[src/rtl/match_controller.sv]
// Match sequencing controller for a two-player fighting game.
// Runs a match as a series of rounds. Each round is a series of turns: both players' actions are
// collected (or timed out), issued to the fight datapath as a one-cycle strobe, and the win flags
// are sampled after a settle delay. Round wins are scored until one player reaches the target or
// the round limit runs out.
//
// Ports
//   clk                 clock, all state changes on the rising edge
//   resetGame           asynchronous active-low reset
//   start               level; begins a match from idle or from match-over
//   req1/req2, act1/2   player action requests (act valid while req high)
//   ack1/ack2           request accepted this cycle (combinational from req)
//   firstWin/secondWin  round result flags from the datapath
//   health1/health2     player health from the datapath
//   action1/action2     issued actions, held until the next issue
//   actionEnable        one-cycle issue strobe
//   roundReset_n        active-low datapath reset, low for two cycles at round start
//   score1/score2       round wins, round = current round (0 when idle)
//   matchOver           match finished, matchWinner 01=P1 10=P2 11=draw 00=none
module match_controller #(
    parameter int unsigned TURN_TIMEOUT = 8,
    parameter int unsigned SETTLE_CYC   = 2,
    parameter int unsigned TURN_LIMIT   = 16,
    parameter int unsigned WINS_NEEDED  = 2,
    parameter int unsigned MAX_ROUNDS   = 3
) (
    input  logic       clk,
    input  logic       resetGame,
    input  logic       start,
    input  logic       req1,
    input  logic       req2,
    input  logic [2:0] act1,
    input  logic [2:0] act2,
    output logic       ack1,
    output logic       ack2,
    input  logic       firstWin,
    input  logic       secondWin,
    input  logic [1:0] health1,
    input  logic [1:0] health2,
    output logic [2:0] action1,
    output logic [2:0] action2,
    output logic       actionEnable,
    output logic       roundReset_n,
    output logic [1:0] score1,
    output logic [1:0] score2,
    output logic [1:0] round,
    output logic       matchOver,
    output logic [1:0] matchWinner
);

    typedef enum logic [2:0] {
        StIdle, StRoundInit, StCollect, StIssue, StSettle, StRoundEnd, StMatchOver
    } state_e;

    state_e     state_q;
    logic [7:0] timer_q;
    logic [4:0] turn_q;
    logic [2:0] slot1_q, slot2_q;
    logic       full1_q, full2_q;
    logic [2:0] action1_q, action2_q;
    logic       act_en_q;
    logic       rr_n_q;
    logic [1:0] score1_q, score2_q, round_q;
    logic       over_q;
    logic [1:0] winner_q;
    logic [1:0] result_q;   // outcome of the round being closed: 01 P1, 10 P2, 11 draw

    logic       ack1_c, ack2_c, issue_go, settle_done, round_end_go, match_done;
    logic [1:0] res_d, score1_d, score2_d, winner_d;

    always_comb begin
        ack1_c       = (state_q == StCollect) && !full1_q && req1;
        ack2_c       = (state_q == StCollect) && !full2_q && req2;
        // A slot acked this cycle counts as full, so the last ack moves straight to issue.
        issue_go     = ((full1_q || ack1_c) && (full2_q || ack2_c)) ||
                       (timer_q == 8'(TURN_TIMEOUT - 1));
        settle_done  = (timer_q == 8'(SETTLE_CYC - 1));
        round_end_go = firstWin || secondWin || (turn_q == 5'(TURN_LIMIT));

        if (firstWin && !secondWin)      res_d = 2'b01;
        else if (secondWin && !firstWin) res_d = 2'b10;
        else if (firstWin && secondWin)  res_d = 2'b11;
        else if (health1 > health2)      res_d = 2'b01;
        else if (health2 > health1)      res_d = 2'b10;
        else                             res_d = 2'b11;

        score1_d = score1_q;
        score2_d = score2_q;
        if (result_q == 2'b01 && score1_q != 2'd3) score1_d = score1_q + 2'd1;
        if (result_q == 2'b10 && score2_q != 2'd3) score2_d = score2_q + 2'd1;

        match_done = (result_q == 2'b01 && score1_d == 2'(WINS_NEEDED)) ||
                     (result_q == 2'b10 && score2_d == 2'(WINS_NEEDED)) ||
                     (round_q == 2'(MAX_ROUNDS));

        if (score1_d > score2_d)      winner_d = 2'b01;
        else if (score2_d > score1_d) winner_d = 2'b10;
        else                          winner_d = 2'b11;
    end

    always_ff @(posedge clk or negedge resetGame) begin
        if (!resetGame) begin
            state_q   <= StIdle;
            timer_q   <= '0;
            turn_q    <= '0;
            slot1_q   <= '0;
            slot2_q   <= '0;
            full1_q   <= 1'b0;
            full2_q   <= 1'b0;
            action1_q <= '0;
            action2_q <= '0;
            act_en_q  <= 1'b0;
            rr_n_q    <= 1'b0;
            score1_q  <= '0;
            score2_q  <= '0;
            round_q   <= '0;
            over_q    <= 1'b0;
            winner_q  <= '0;
            result_q  <= '0;
        end else begin
            act_en_q <= 1'b0;
            case (state_q)
                StIdle: begin
                    rr_n_q <= 1'b1;
                    if (start) begin
                        state_q  <= StRoundInit;
                        rr_n_q   <= 1'b0;
                        timer_q  <= '0;
                        score1_q <= '0;
                        score2_q <= '0;
                        round_q  <= 2'd1;
                    end
                end
                StRoundInit: begin
                    turn_q  <= '0;
                    slot1_q <= '0;
                    slot2_q <= '0;
                    full1_q <= 1'b0;
                    full2_q <= 1'b0;
                    if (timer_q == 8'd1) begin
                        state_q <= StCollect;
                        rr_n_q  <= 1'b1;
                        timer_q <= '0;
                    end else begin
                        timer_q <= timer_q + 8'd1;
                    end
                end
                StCollect: begin
                    if (ack1_c) begin
                        slot1_q <= act1;
                        full1_q <= 1'b1;
                    end
                    if (ack2_c) begin
                        slot2_q <= act2;
                        full2_q <= 1'b1;
                    end
                    if (issue_go) begin
                        // Empty slots hold 000, so a timed-out player issues 000.
                        state_q   <= StIssue;
                        act_en_q  <= 1'b1;
                        action1_q <= ack1_c ? act1 : slot1_q;
                        action2_q <= ack2_c ? act2 : slot2_q;
                        timer_q   <= '0;
                    end else begin
                        timer_q <= timer_q + 8'd1;
                    end
                end
                StIssue: begin
                    slot1_q <= '0;
                    slot2_q <= '0;
                    full1_q <= 1'b0;
                    full2_q <= 1'b0;
                    turn_q  <= turn_q + 5'd1;
                    state_q <= StSettle;
                    timer_q <= '0;
                end
                StSettle: begin
                    if (settle_done) begin
                        timer_q <= '0;
                        if (round_end_go) begin
                            result_q <= res_d;
                            state_q  <= StRoundEnd;
                        end else begin
                            state_q <= StCollect;
                        end
                    end else begin
                        timer_q <= timer_q + 8'd1;
                    end
                end
                StRoundEnd: begin
                    score1_q <= score1_d;
                    score2_q <= score2_d;
                    if (match_done) begin
                        state_q  <= StMatchOver;
                        over_q   <= 1'b1;
                        winner_q <= winner_d;
                    end else begin
                        round_q <= round_q + 2'd1;
                        state_q <= StRoundInit;
                        rr_n_q  <= 1'b0;
                        timer_q <= '0;
                    end
                end
                StMatchOver: begin
                    if (start) begin
                        state_q  <= StRoundInit;
                        rr_n_q   <= 1'b0;
                        timer_q  <= '0;
                        score1_q <= '0;
                        score2_q <= '0;
                        round_q  <= 2'd1;
                        over_q   <= 1'b0;
                        winner_q <= '0;
                    end
                end
                default: state_q <= StIdle;
            endcase
        end
    end

    assign ack1         = ack1_c;
    assign ack2         = ack2_c;
    assign action1      = action1_q;
    assign action2      = action2_q;
    assign actionEnable = act_en_q;
    assign roundReset_n = rr_n_q;
    assign score1       = score1_q;
    assign score2       = score2_q;
    assign round        = round_q;
    assign matchOver    = over_q;
    assign matchWinner  = winner_q;

endmodule

[config.mk]
export PLATFORM = asap7
export DESIGN_NAME = match_controller
export DESIGN_NICKNAME = d
export VERILOG_FILES = /design/src/rtl/match_controller.sv
export SDC_FILE = /design/constraint.sdc
export NUM_CORES = 1
export LEC_CHECK = 0
export ABC_CLOCK_PERIOD_IN_PS = 490
export BUFFER_PORTS_ARGS = -buffer_cell BUFx2_ASAP7_75t_R
export CAP_MARGIN = 10
export CORE_UTILIZATION = 58
export CORNER = BC
export CTS_BUF_LIST = BUFx4_ASAP7_75t_R BUFx8_ASAP7_75t_R
export DETAILED_ROUTE_END_ITERATION = 12
export PLACE_DENSITY_LB_ADDON = 0.15
export SYNTH_ARGS = -nofsm -noshare
export SYNTH_HDL_FRONTEND = slang
export SYNTH_SLANG_ARGS = --single-unit
export TNS_END_PERCENT = 20
[constraint.sdc]
# times in ps, capacitances in fF
create_clock -name clk -period 490 [get_ports clk]
set_input_delay 147 -clock clk [delete_from_list [all_inputs] [get_ports clk]]
set_output_delay 147 -clock clk [all_outputs]
set_load 5 [all_outputs]
==> impl_metrics.json, run 1 <==
{
  "status": "finished, final reports clean",
  "numCtsBuffers": 5,
  "vias_per_cell": 6.59,
  "synth-seq-area-share": 0.420,
  "fillCellCount": 378,
  "synthToLayoutAreaGrowth_pct": 15.2,
  "grt_pass1_wl_mm": 1.14,
  "hold_start": "matchWinner[1]$_DFFE_PN0P_",
  "arrival_ps": 234,
  "maxCapViolCount": 0,
  "rows": 30,
  "finalClockSkew_ps": 2.69,
  "ant_nets": 0,
  "slew_headroom": 0.516,
  "die_x_um": 10.2,
  "min_period_over_period": 0.777,
  "slowest_delay_ps": 88,
  "coreArea_um2": 66.0,
  "cp-startpoint": "state_q[1]$_DFFE_PN0P_",
  "clk_latency_ps": 43,
  "tns_ps": 0,
  "placed_cell_area_um2": 43.9,
  "crit_buf_inv": 1,
  "crit_fanout": 17,
  "drv_slew": 0,
  "io_pins": 36,
  "wirelength_um": 655,
  "critPathRequiredTime_ps": 343,
  "yosysTopAreaCell": "DFFASRHQNx1",
  "path_class": "reg2out",
  "drive_gt1_frac": 0.296,
  "root_buffer": "BUFx4",
  "drc_errors": 0,
  "cp_cell_sequence": "NOR2x2, AND3x1, BUFx2",
  "die_y_um": 10.2,
  "drt-m2-wl_um": 246,
  "grt_pass1_vias": 2619,
  "synth_top_area_frac": 0.420,
  "cts_resized": 0,
  "crit_slowest_cell": "DFFASRHQNx1",
  "startpoint_type": "flip-flop",
  "overflow": 0,
  "postCtsHoldBufs": 0,
  "drtIter0Drc": 67,
  "syn_inst": 289,
  "postCtsSetupBuffers": 0,
  "vias": 2783,
  "cp-end-kind": "primary output",
  "rr_startpoint": "state_q[0]$_DFFE_PN0P_",
  "synth_top_flop_cell": "DFFASRHQNx1",
  "syn-cell-area_um2": 38.8,
  "ys_types": 38,
  "fin_crit_ps": 381,
  "ys_ff_latch": 43,
  "synth_most_common_cell": "INVx1",
  "htreeDepth": 2,
  "rsz0062_at_grt": "false",
  "groute.usage.overall": 0.0849,
  "dp_hpwl_um": 488,
  "hold_path.class": "reg2reg",
  "fmax_ghz": 2.63,
  "synth_area_leaders": "DFFASRHQNx1 42%, INVx1 5.7%, AO21x1 5.4%",
  "ir_drop_mv": 4.67,
  "start_util": 0.588,
  "diodes": 0,
  "path_delay_family": "flip-flops",
  "grt_start_max_net_pins": 44,
  "first_pass_iters": 3,
  "power.density_nw_per_um2": 17300,
  "clockBufferDepth": 2,
  "port_buffers": 35,
  "worst_slew_pin_slew_ps": 155,
  "wire_per_inst_um": 1.55,
  "nets": 378,
  "clk_pin_slew_worst_paths_ps": 19,
  "synthTopCellsByCount": "51 x INVx1, 43 x DFFASRHQNx1, 24 x AO21x1",
  "cts_sinks": 43,
  "wl_m4_um": 63,
  "avgSynthCellArea_um2": 0.134,
  "finalSetupViolCount": 0,
  "gp_congestion": 0.548,
  "wl_m3_um": 322,
  "ys_warn_count": 1,
  "cts_tree": "built",
  "power_leakage_nw": 22.2,
  "stdcell_area_um2": 44.7,
  "finalHoldViolCount": 0,
  "ys_async_sr_fraction": 1.00,
  "die_area_um2": 104
}
[layout by cell type, fill, tap and decap left out, drive strengths merged]
master | Yosys | final
AND2 | 8 | 8
AND3 | 11 | 11
AND4 | 7 | 7
AND5 | 3 | 3
AO21 | 31 | 31
AO22 | 8 | 8
AO31 | 1 | 1
AO32 | 3 | 3
AOI21 | 15 | 15
BUF | 13 | 42
DFFASRHQN | 43 | 43
INV | 52 | 54
MAJ | 2 | 2
NAND2 | 20 | 20
NAND3 | 1 | 1
NOR2 | 8 | 8
OA21 | 12 | 12
OA211 | 8 | 8
OA22 | 2 | 2
OA31 | 1 | 1
OA33 | 1 | 1
OAI21 | 6 | 6
OAI22 | 3 | 3
OR2 | 9 | 9
OR3 | 11 | 11
OR4 | 6 | 6
TIEHI | 1 | 43
XNOR2 | 2 | 2
XOR2 | 1 | 1
[flip-flops by register name (all words and copies together), names as in the netlist, 2 cells and up]
signal / cells
matchWinner: 2
turn_q: 5
score1: 2
score2: 2
state_q: 3
timer_q: 8
slot1_q: 3
action2: 3
slot2_q: 3
round: 2
result_q: 2
action1: 3
[path summary, 6_finish.rpt]
| kind | end | slack, ps | cells past startpoint |
|---|---|---|---|
| worst max-delay path | ack2 | 109 | 3 |
| worst min-delay path | matchWinner[1]$_DFFE_PN0P_ | 39 | 1 |
| worst max register to register | action1[2]$_DFFE_PN0P_ | 203 | 7 |
| worst min register to register | matchWinner[1]$_DFFE_PN0P_ | 39 | 1 |
| max in group asynchronous | result_q[0]$_DFFE_PN0P_ | 327 | 1 |
| min in group asynchronous | action2[1]$_DFFE_PN0P_ | 122 | 1 |
[metrics by stage]
| stage | total power, mW | setup WS (ps) | instances | hold WS, ps | util |
|---|---|---|---|---|---|
| final | 0.772 | 109 | 422 | 38.9 | 0.677 |
| after detailed placement | 0.694 | 112 | 414 | 38.4 | 0.665 |
| after floorplan | 0.648 | 147 | 331 | 37.3 | - |
| after global routing | 0.800 | 100 | 422 | 40.1 | 0.677 |
| after CTS | 0.772 | 108 | 422 | 38.9 | 0.677 |
| after global placement | 0.690 | 114 | 414 | 38.8 | 0.665 |
[kinds of logic (layout without fill, tap and decap cells)]
group / Yosys count / count (layout) / synth area share
compound gates: 91 / 91 / 0.261
simple gates: 84 / 84 / 0.210
buf+inv: 65 / 96 / 0.0890
flops: 43 / 43 / 0.420
xor+xnor: 3 / 3 / 0.0124
fa+ha+maj: 2 / 2 / 0.00676
other cells: 1 / 43 / 0.00113
[where the power goes]
group	internal, mW	switching [mW]	total [mW]
sequential	0.184	0.0635	0.248
combinational	0.203	0.241	0.444
clock	0.0354	0.0445	0.0799
[final cells by class]
class | count | area, um2 | area share
Clock buffer | 6 | 0.685 | 0.0153
Clock inverter | 2 | 0.131 | 0.00293
Inverter | 52 | 2.30 | 0.0515
Multi-Input combinational cell | 180 | 19.0 | 0.426
Sequential cell | 43 | 16.3 | 0.364
Tap cell | 60 | 1.75 | 0.0391
Tie cell | 43 | 1.88 | 0.0420
Timing Repair Buffer | 36 | 2.64 | 0.0590
[layer usage]
| metal | global-route usage | share of wire |
|---|---|---|
| M2 | 0.196 | 0.38 |
| M3 | 0.173 | 0.49 |
| M4 | 0.0238 | 0.096 |
| M5 | 0.0231 | 0.034 |
| M6 | 0 | 0 |
| M7 | 0 | 0 |
Power figures use the tool's default switching activity.
==> inputs of run 2 (changes only) <==
--- a/config.mk
+++ b/config.mk
@@ -5,7 +5,7 @@
 export SDC_FILE = /design/constraint.sdc
 export NUM_CORES = 1
 export LEC_CHECK = 0
-export ABC_CLOCK_PERIOD_IN_PS = 490
+export ABC_CLOCK_PERIOD_IN_PS = 380
 export BUFFER_PORTS_ARGS = -buffer_cell BUFx2_ASAP7_75t_R
 export CAP_MARGIN = 10
 export CORE_UTILIZATION = 58
==> constraint.sdc (replaced) <==
# times in ps, capacitances in fF
create_clock -name clk -period 380 [get_ports clk]
set_input_delay 114 -clock clk [delete_from_list [all_inputs] [get_ports clk]]
set_output_delay 114 -clock clk [all_outputs]
set_load 5 [all_outputs]
==> run 2 against run 1 <==
  * Clock skew is 0.78 ps higher
  * Highest routed layer unchanged
  * Combinational power is 32% higher
  * Sequential power is 25% higher
  * Clock-buffer cell count is 1 lower
==> impl_metrics.json, run 2 (synthesized netlist as in run 1, its figures left out) <==
{
  "p_sw_frac": 0.459,
  "wire_per_inst_um": 1.57,
  "final_core_utilization": 0.680,
  "critPathRequiredTime_ps": 266,
  "drc_errors": 0,
  "grt_pass1_wl_mm": 1.13,
  "postCtsSetupBuffers": 0,
  "root_buffer": "BUFx4",
  "power.density_nw_per_um2": 22300,
  "largest_reg_flops": 8,
  "dp_hpwl_um": 488,
  "die_area_um2": 104,
  "intPower_uw": 541,
  "die_x_um": 10.2,
  "final_cell_mix": "51 x INVx1, 43 x DFFASRHQNx1, 43 x TIEHIx1",
  "first_pass_iters": 3,
  "htreeDepth": 2,
  "fmax_ghz": 2.94,
  "overflow": 0,
  "cts_resized": 0,
  "drv_slew": 0,
  "finalHoldViolCount": 0,
  "wirelength_um": 667,
  "vias_per_cell": 6.60,
  "slew_headroom": 0.568,
  "grt_start_max_net_pins": 44,
  "synthToLayoutAreaGrowth_pct": 15.6,
  "reg_top3": "timer_q: 8 flops, turn_q: 5 flops",
  "ant_nets": 0,
  "cp-startpoint": "state_q[0]$_DFFE_PN0P_",
  "hold_start": "action2[0]$_DFFE_PN0P_",
  "whs_ps": 39.7,
  "mostFrequentLayoutCell": "INVx1",
  "die_y_um": 10.2,
  "cts_tree": "built",
  "crit_slowest_cell": "DFFASRHQNx1",
  "drtIter0Drc": 41,
  "tns_ps": 0,
  "port_buffers": 35,
  "regMostFlops": "timer_q",
  "worst_slew_pin_slew_ps": 138,
  "cts_sinks": 43,
  "maxCapViolCount": 0,
  "seqPwrFrac": 0.310,
  "clockBufferDepth": 2,
  "slowest_delay_ps": 76,
  "start_util": 0.588,
  "postCtsHoldBufs": 0,
  "combinationalPowerShare": 0.588,
  "finalClockSkew_ps": 3.47,
  "rr_startpoint": "state_q[1]$_DFFE_PN0P_",
  "fin_crit_ps": 341,
  "power_leakage_nw": 22.3,
  "numCtsBuffers": 5,
  "ir_drop_mv": 5.84,
  "hold_path.class": "reg2reg",
  "rows": 30,
  "clk_latency_ps": 44,
  "path_class": "reg2out",
  "io_pins": 36,
  "clk_pin_slew_worst_paths_ps": 23,
  "finalSetupViolCount": 0,
  "startpoint_type": "flip-flop",
  "cp_cell_sequence": "NAND2x2, NOR2x2, AND3x1, BUFx2",
  "nets": 380,
  "rsz0062_at_grt": "false",
  "clockPowerShare": 0.102,
  "groute.usage.overall": 0.0838,
  "grt_pass1_vias": 2573,
  "vias": 2798,
  "diodes": 0,
  "drive_gt1_frac": 0.299,
  "arrival_ps": 227,
  "p_sw_uw": 459,
  "gp_congestion": 0.548,
  "status": "finished, final reports clean",
  "fillCellCount": 390,
  "rrSetupSlack_ps": 138,
  "min_period_over_period": 0.896,
  "coreArea_um2": 66.0,
  "crit_fanout": 11,
  "cp-end-kind": "primary output"
}
-- run 2: cell types whose count changed in the layout (fill, tap and decap cells not counted) --
cell	before	now
INVx3	2	1
INVx2	1	0
BUFx3	1	3
INVx4	0	1
BUFx8	1	0
INVx5	0	2
-- run 2: cell type report --
class	instances	area, um2	share of cell area
Clock buffer	5	0.510	0.0114
Clock inverter	3	0.292	0.00650
Inverter	52	2.30	0.0513
Multi-Input combinational cell	180	19.0	0.424
Sequential cell	43	16.3	0.363
Tap cell	60	1.75	0.0390
Tie cell	43	1.88	0.0419
Timing Repair Buffer	38	2.81	0.0627
-- run 2: stage by stage --
step / power (mW) / worst slack (ps) / cells / instance area, um2
2_1_floorplan: 0.836 / 103 / 331 / 40.7
3_3_place_gp: 0.894 / 69.7 / 416 / 44.1
3_5_place_dp: 0.901 / 69.4 / 416 / 44.1
4_1_cts: 1.00 / 40.9 / 424 / 44.9
5_1_grt: 1.04 / 34.8 / 424 / 44.9
6_report: 1.00 / 39.4 / 424 / 44.9
-- run 2: path summary, 6_finish.rpt --
kind | to | cells past startpoint
max in group asynchronous | turn_q[4]$_DFFE_PN0P_ | 1
worst max register to register | timer_q[5]$_DFFE_PN0P_ | 7
worst min-delay path | action2[0]$_DFFE_PN0P_ | 1
worst min register to register | action2[0]$_DFFE_PN0P_ | 1
worst max-delay path | ack1 | 4
min in group asynchronous | action2[1]$_DFFE_PN0P_ | 1
-- run 2: critical path: cells and delay by family, from the launching register on --
family,cells,cell delay [ps]
flops,1,76
buf+inv,1,30
simple gates,3,74
-- run 2: power by group through the flow --
stage / sequential (mW) / clock, mW / combinational [mW]
2_1_floorplan: 0.286 / 0 / 0.550
3_5_place_dp: 0.315 / 0 / 0.585
6_report: 0.310 / 0.102 / 0.588
3_3_place_gp: 0.313 / 0 / 0.581
4_1_cts: 0.310 / 0.103 / 0.588
5_1_grt: 0.315 / 0.107 / 0.613
-- run 2: per-layer routing --
layer  up-vias  global-route usage  routed length, um
M1        1088                   -                  -
M2        1552               0.199                262
M3         132               0.169                332
M4          26              0.0210                 51
M5           0              0.0214                 21
M6           0                   0                  0
M7           -                   0                  0
==> inputs of run 3 (changes only) <==
--- a/config.mk
+++ b/config.mk
@@ -5,6 +5,7 @@
 export SDC_FILE = /design/constraint.sdc
 export NUM_CORES = 1
 export LEC_CHECK = 0
+export ABC_AREA = 1
 export ABC_CLOCK_PERIOD_IN_PS = 380
 export BUFFER_PORTS_ARGS = -buffer_cell BUFx2_ASAP7_75t_R
 export CAP_MARGIN = 10
==> run 3 against run 2 <==
  * Critical path type unchanged
  * First-iteration DRC count is 110% higher
  * Highest routed layer unchanged
  * Setup slack lost 13 ps
  * Via count decreased by 2.8%
  * Core utilization is 0.54 points lower
  * Critical path depth unchanged
  * Clock-buffer cell count rose by 1
  * Sequential cell count unchanged
  * Total power is 9.2% lower
  * Die area increased by 6.7%
  * Maximum frequency is 3.8% lower
==> impl_metrics.json, run 3 <==
{
  "die_x_um": 10.5,
  "power.density_nw_per_um2": 19000,
  "final_cell_mix": "51 x INVx1, 43 x DFFASRHQNx1, 43 x TIEHIx1",
  "rows": 31,
  "startpoint_type": "flip-flop",
  "synthTopCellsByCount": "51 x INVx1, 43 x DFFASRHQNx1, 37 x OAI21x1",
  "overflow": 0,
  "clk_latency_ps": 43,
  "status": "finished, final reports clean",
  "fin_cells": 449,
  "seqPwrFrac": 0.308,
  "rsz0062_at_grt": "false",
  "clockPowerShare": 0.118,
  "intPower_uw": 447,
  "syn-cell-area_um2": 42.1,
  "root_buffer": "BUFx4",
  "maxCapViolCount": 0,
  "start_util": 0.593,
  "drive_gt1_frac": 0.230,
  "ir_drop_mv": 4.81,
  "worst_slew_pin_slew_ps": 140,
  "hold_path.class": "reg2reg",
  "synth_most_common_cell": "INVx1",
  "grt_pass1_vias": 2656,
  "ys_ff_latch": 43,
  "mostFrequentLayoutCell": "INVx1",
  "clk_pin_slew_worst_paths_ps": 19,
  "ys_warn_count": 1,
  "synth_top_area_frac": 0.387,
  "drv_slew": 0,
  "arrival_ps": 240,
  "die_area_um2": 111,
  "finalSetupViolCount": 0,
  "port_buffers": 35,
  "drtIter0Drc": 85,
  "wirelength_um": 655,
  "yosysTopAreaCell": "DFFASRHQNx1",
  "clockBufferDepth": 2,
  "cts_resized": 0,
  "htreeDepth": 2,
  "synth_top_flop_cell": "DFFASRHQNx1",
  "drc_errors": 0,
  "critPathRequiredTime_ps": 266,
  "whs_ps": 38.1,
  "wl_m4_um": 34,
  "fillCellCount": 416,
  "grt_start_max_net_pins": 44,
  "combinationalPowerShare": 0.573,
  "groute.usage.overall": 0.0784,
  "grt_pass1_wl_mm": 1.14,
  "wire_per_inst_um": 1.46,
  "nets": 403,
  "drt-m2-wl_um": 266,
  "finalHoldViolCount": 0,
  "dp_hpwl_um": 521,
  "ys_async_sr_fraction": 1.00,
  "synthToLayoutAreaGrowth_pct": 13.6,
  "synth-seq-area-share": 0.387,
  "diodes": 0,
  "postCtsSetupBuffers": 0,
  "ys_types": 37,
  "synth_area_leaders": "DFFASRHQNx1 39%, OAI21x1 10%, NAND2x1 6.9%",
  "first_pass_iters": 3,
  "die_y_um": 10.5,
  "p_sw_frac": 0.507,
  "numCtsBuffers": 5,
  "largest_reg_flops": 8,
  "coreArea_um2": 71.0,
  "fmax_ghz": 2.83,
  "power_uw": 908,
  "crit_fanout": 10,
  "path_class": "reg2out",
  "regMostFlops": "timer_q",
  "gp_congestion": 0.543,
  "min_period_over_period": 0.931,
  "power_leakage_nw": 23.8,
  "vias": 2719,
  "io_pins": 36,
  "postCtsHoldBufs": 0,
  "vias_per_cell": 6.06,
  "p_sw_uw": 461,
  "slew_headroom": 0.563,
  "cts_sinks": 43,
  "fin_crit_ps": 354,
  "reg_top3": "timer_q: 8 flops, turn_q: 5 flops",
  "cp-end-kind": "primary output",
  "wl_m3_um": 332,
  "avgSynthCellArea_um2": 0.135,
  "ant_nets": 0,
  "dp.cells": 441,
  "cts_tree": "built",
  "finalClockSkew_ps": 2.91,
  "tns_ps": 0,
  "syn_inst": 311
}
run 3: worst paths after layout:
| path | startpoint | endpoint | slack (ps) | cells past startpoint |
|---|---|---|---|---|
| min in group asynchronous | resetGame | score1[1]$_DFFE_PN0P_ | 95 | 1 |
| worst min-delay path | matchWinner[1]$_DFFE_PN0P_ | matchWinner[1]$_DFFE_PN0P_ | 38 | 1 |
| max in group asynchronous | resetGame | state_q[1]$_DFFE_PN0P_ | 257 | 1 |
| worst min register to register | matchWinner[1]$_DFFE_PN0P_ | matchWinner[1]$_DFFE_PN0P_ | 38 | 1 |
| worst max register to register | state_q[2]$_DFFE_PN0P_ | state_q[0]$_DFFE_PN0P_ | 146 | 7 |
| worst max-delay path | state_q[2]$_DFFE_PN0P_ | ack2 | 26 | 4 |
run 3: cell families after synthesis:
group | Yosys count | share of synthesized area
AND/OR/NAND/NOR | 105 | 0.257
AO/OA/AOI/OAI | 88 | 0.227
buffers and inverters | 66 | 0.0976
flip-flops | 43 | 0.387
XOR/XNOR | 8 | 0.0305
other | 1 | 0.00104
run 3: per-layer routing:
layer,up-vias,GRT usage,share of wire
M7,-,0,0
M6,0,0,0
M5,0,0.0245,0.032
M4,26,0.0158,0.052
M3,79,0.161,0.51
M2,1516,0.181,0.41
M1,1098,-,-
run 3: stage by stage:
| step | cell area [um2] | utilization | setup WS [ps] |
|---|---|---|---|
| 2_1_floorplan | 43.9 | - | 113 |
| 3_3_place_gp | 47.0 | 0.662 | 72.0 |
| 5_1_grt | 47.9 | 0.674 | 18.4 |
| 4_1_cts | 47.9 | 0.674 | 26.5 |
| 6_report | 47.9 | 0.674 | 26.1 |
| 3_5_place_dp | 47.0 | 0.662 | 72.0 |
run 3: power by group through the flow:
| stage | Clock, mW | Sequential (mW) | Combinational [mW] |
|---|---|---|---|
| 2_1_floorplan | 0 | 0.256 | 0.507 |
| 3_3_place_gp | 0 | 0.283 | 0.518 |
| 3_5_place_dp | 0 | 0.285 | 0.522 |
| 4_1_cts | 0.108 | 0.281 | 0.523 |
| 5_1_grt | 0.113 | 0.285 | 0.546 |
| 6_report | 0.107 | 0.280 | 0.521 |
run 3: layout make-up:
type	instances	area (um2)	area share
inverter	57	2.80	0.0585
tie	43	1.88	0.0393
sequential	43	16.3	0.341
clock buffer	6	0.685	0.0143
tap	62	1.81	0.0378
timing repair buffer	35	2.55	0.0533
multi-input combinational	201	21.7	0.452
clock inverter	2	0.175	0.00366
run 3: worst max-delay path, cell delays in order (launching register included):
cell and delay (ps):
DFFASRHQNx1 83, INVx8 15, NOR3x2 22, AND3x1 43, BUFx2 28
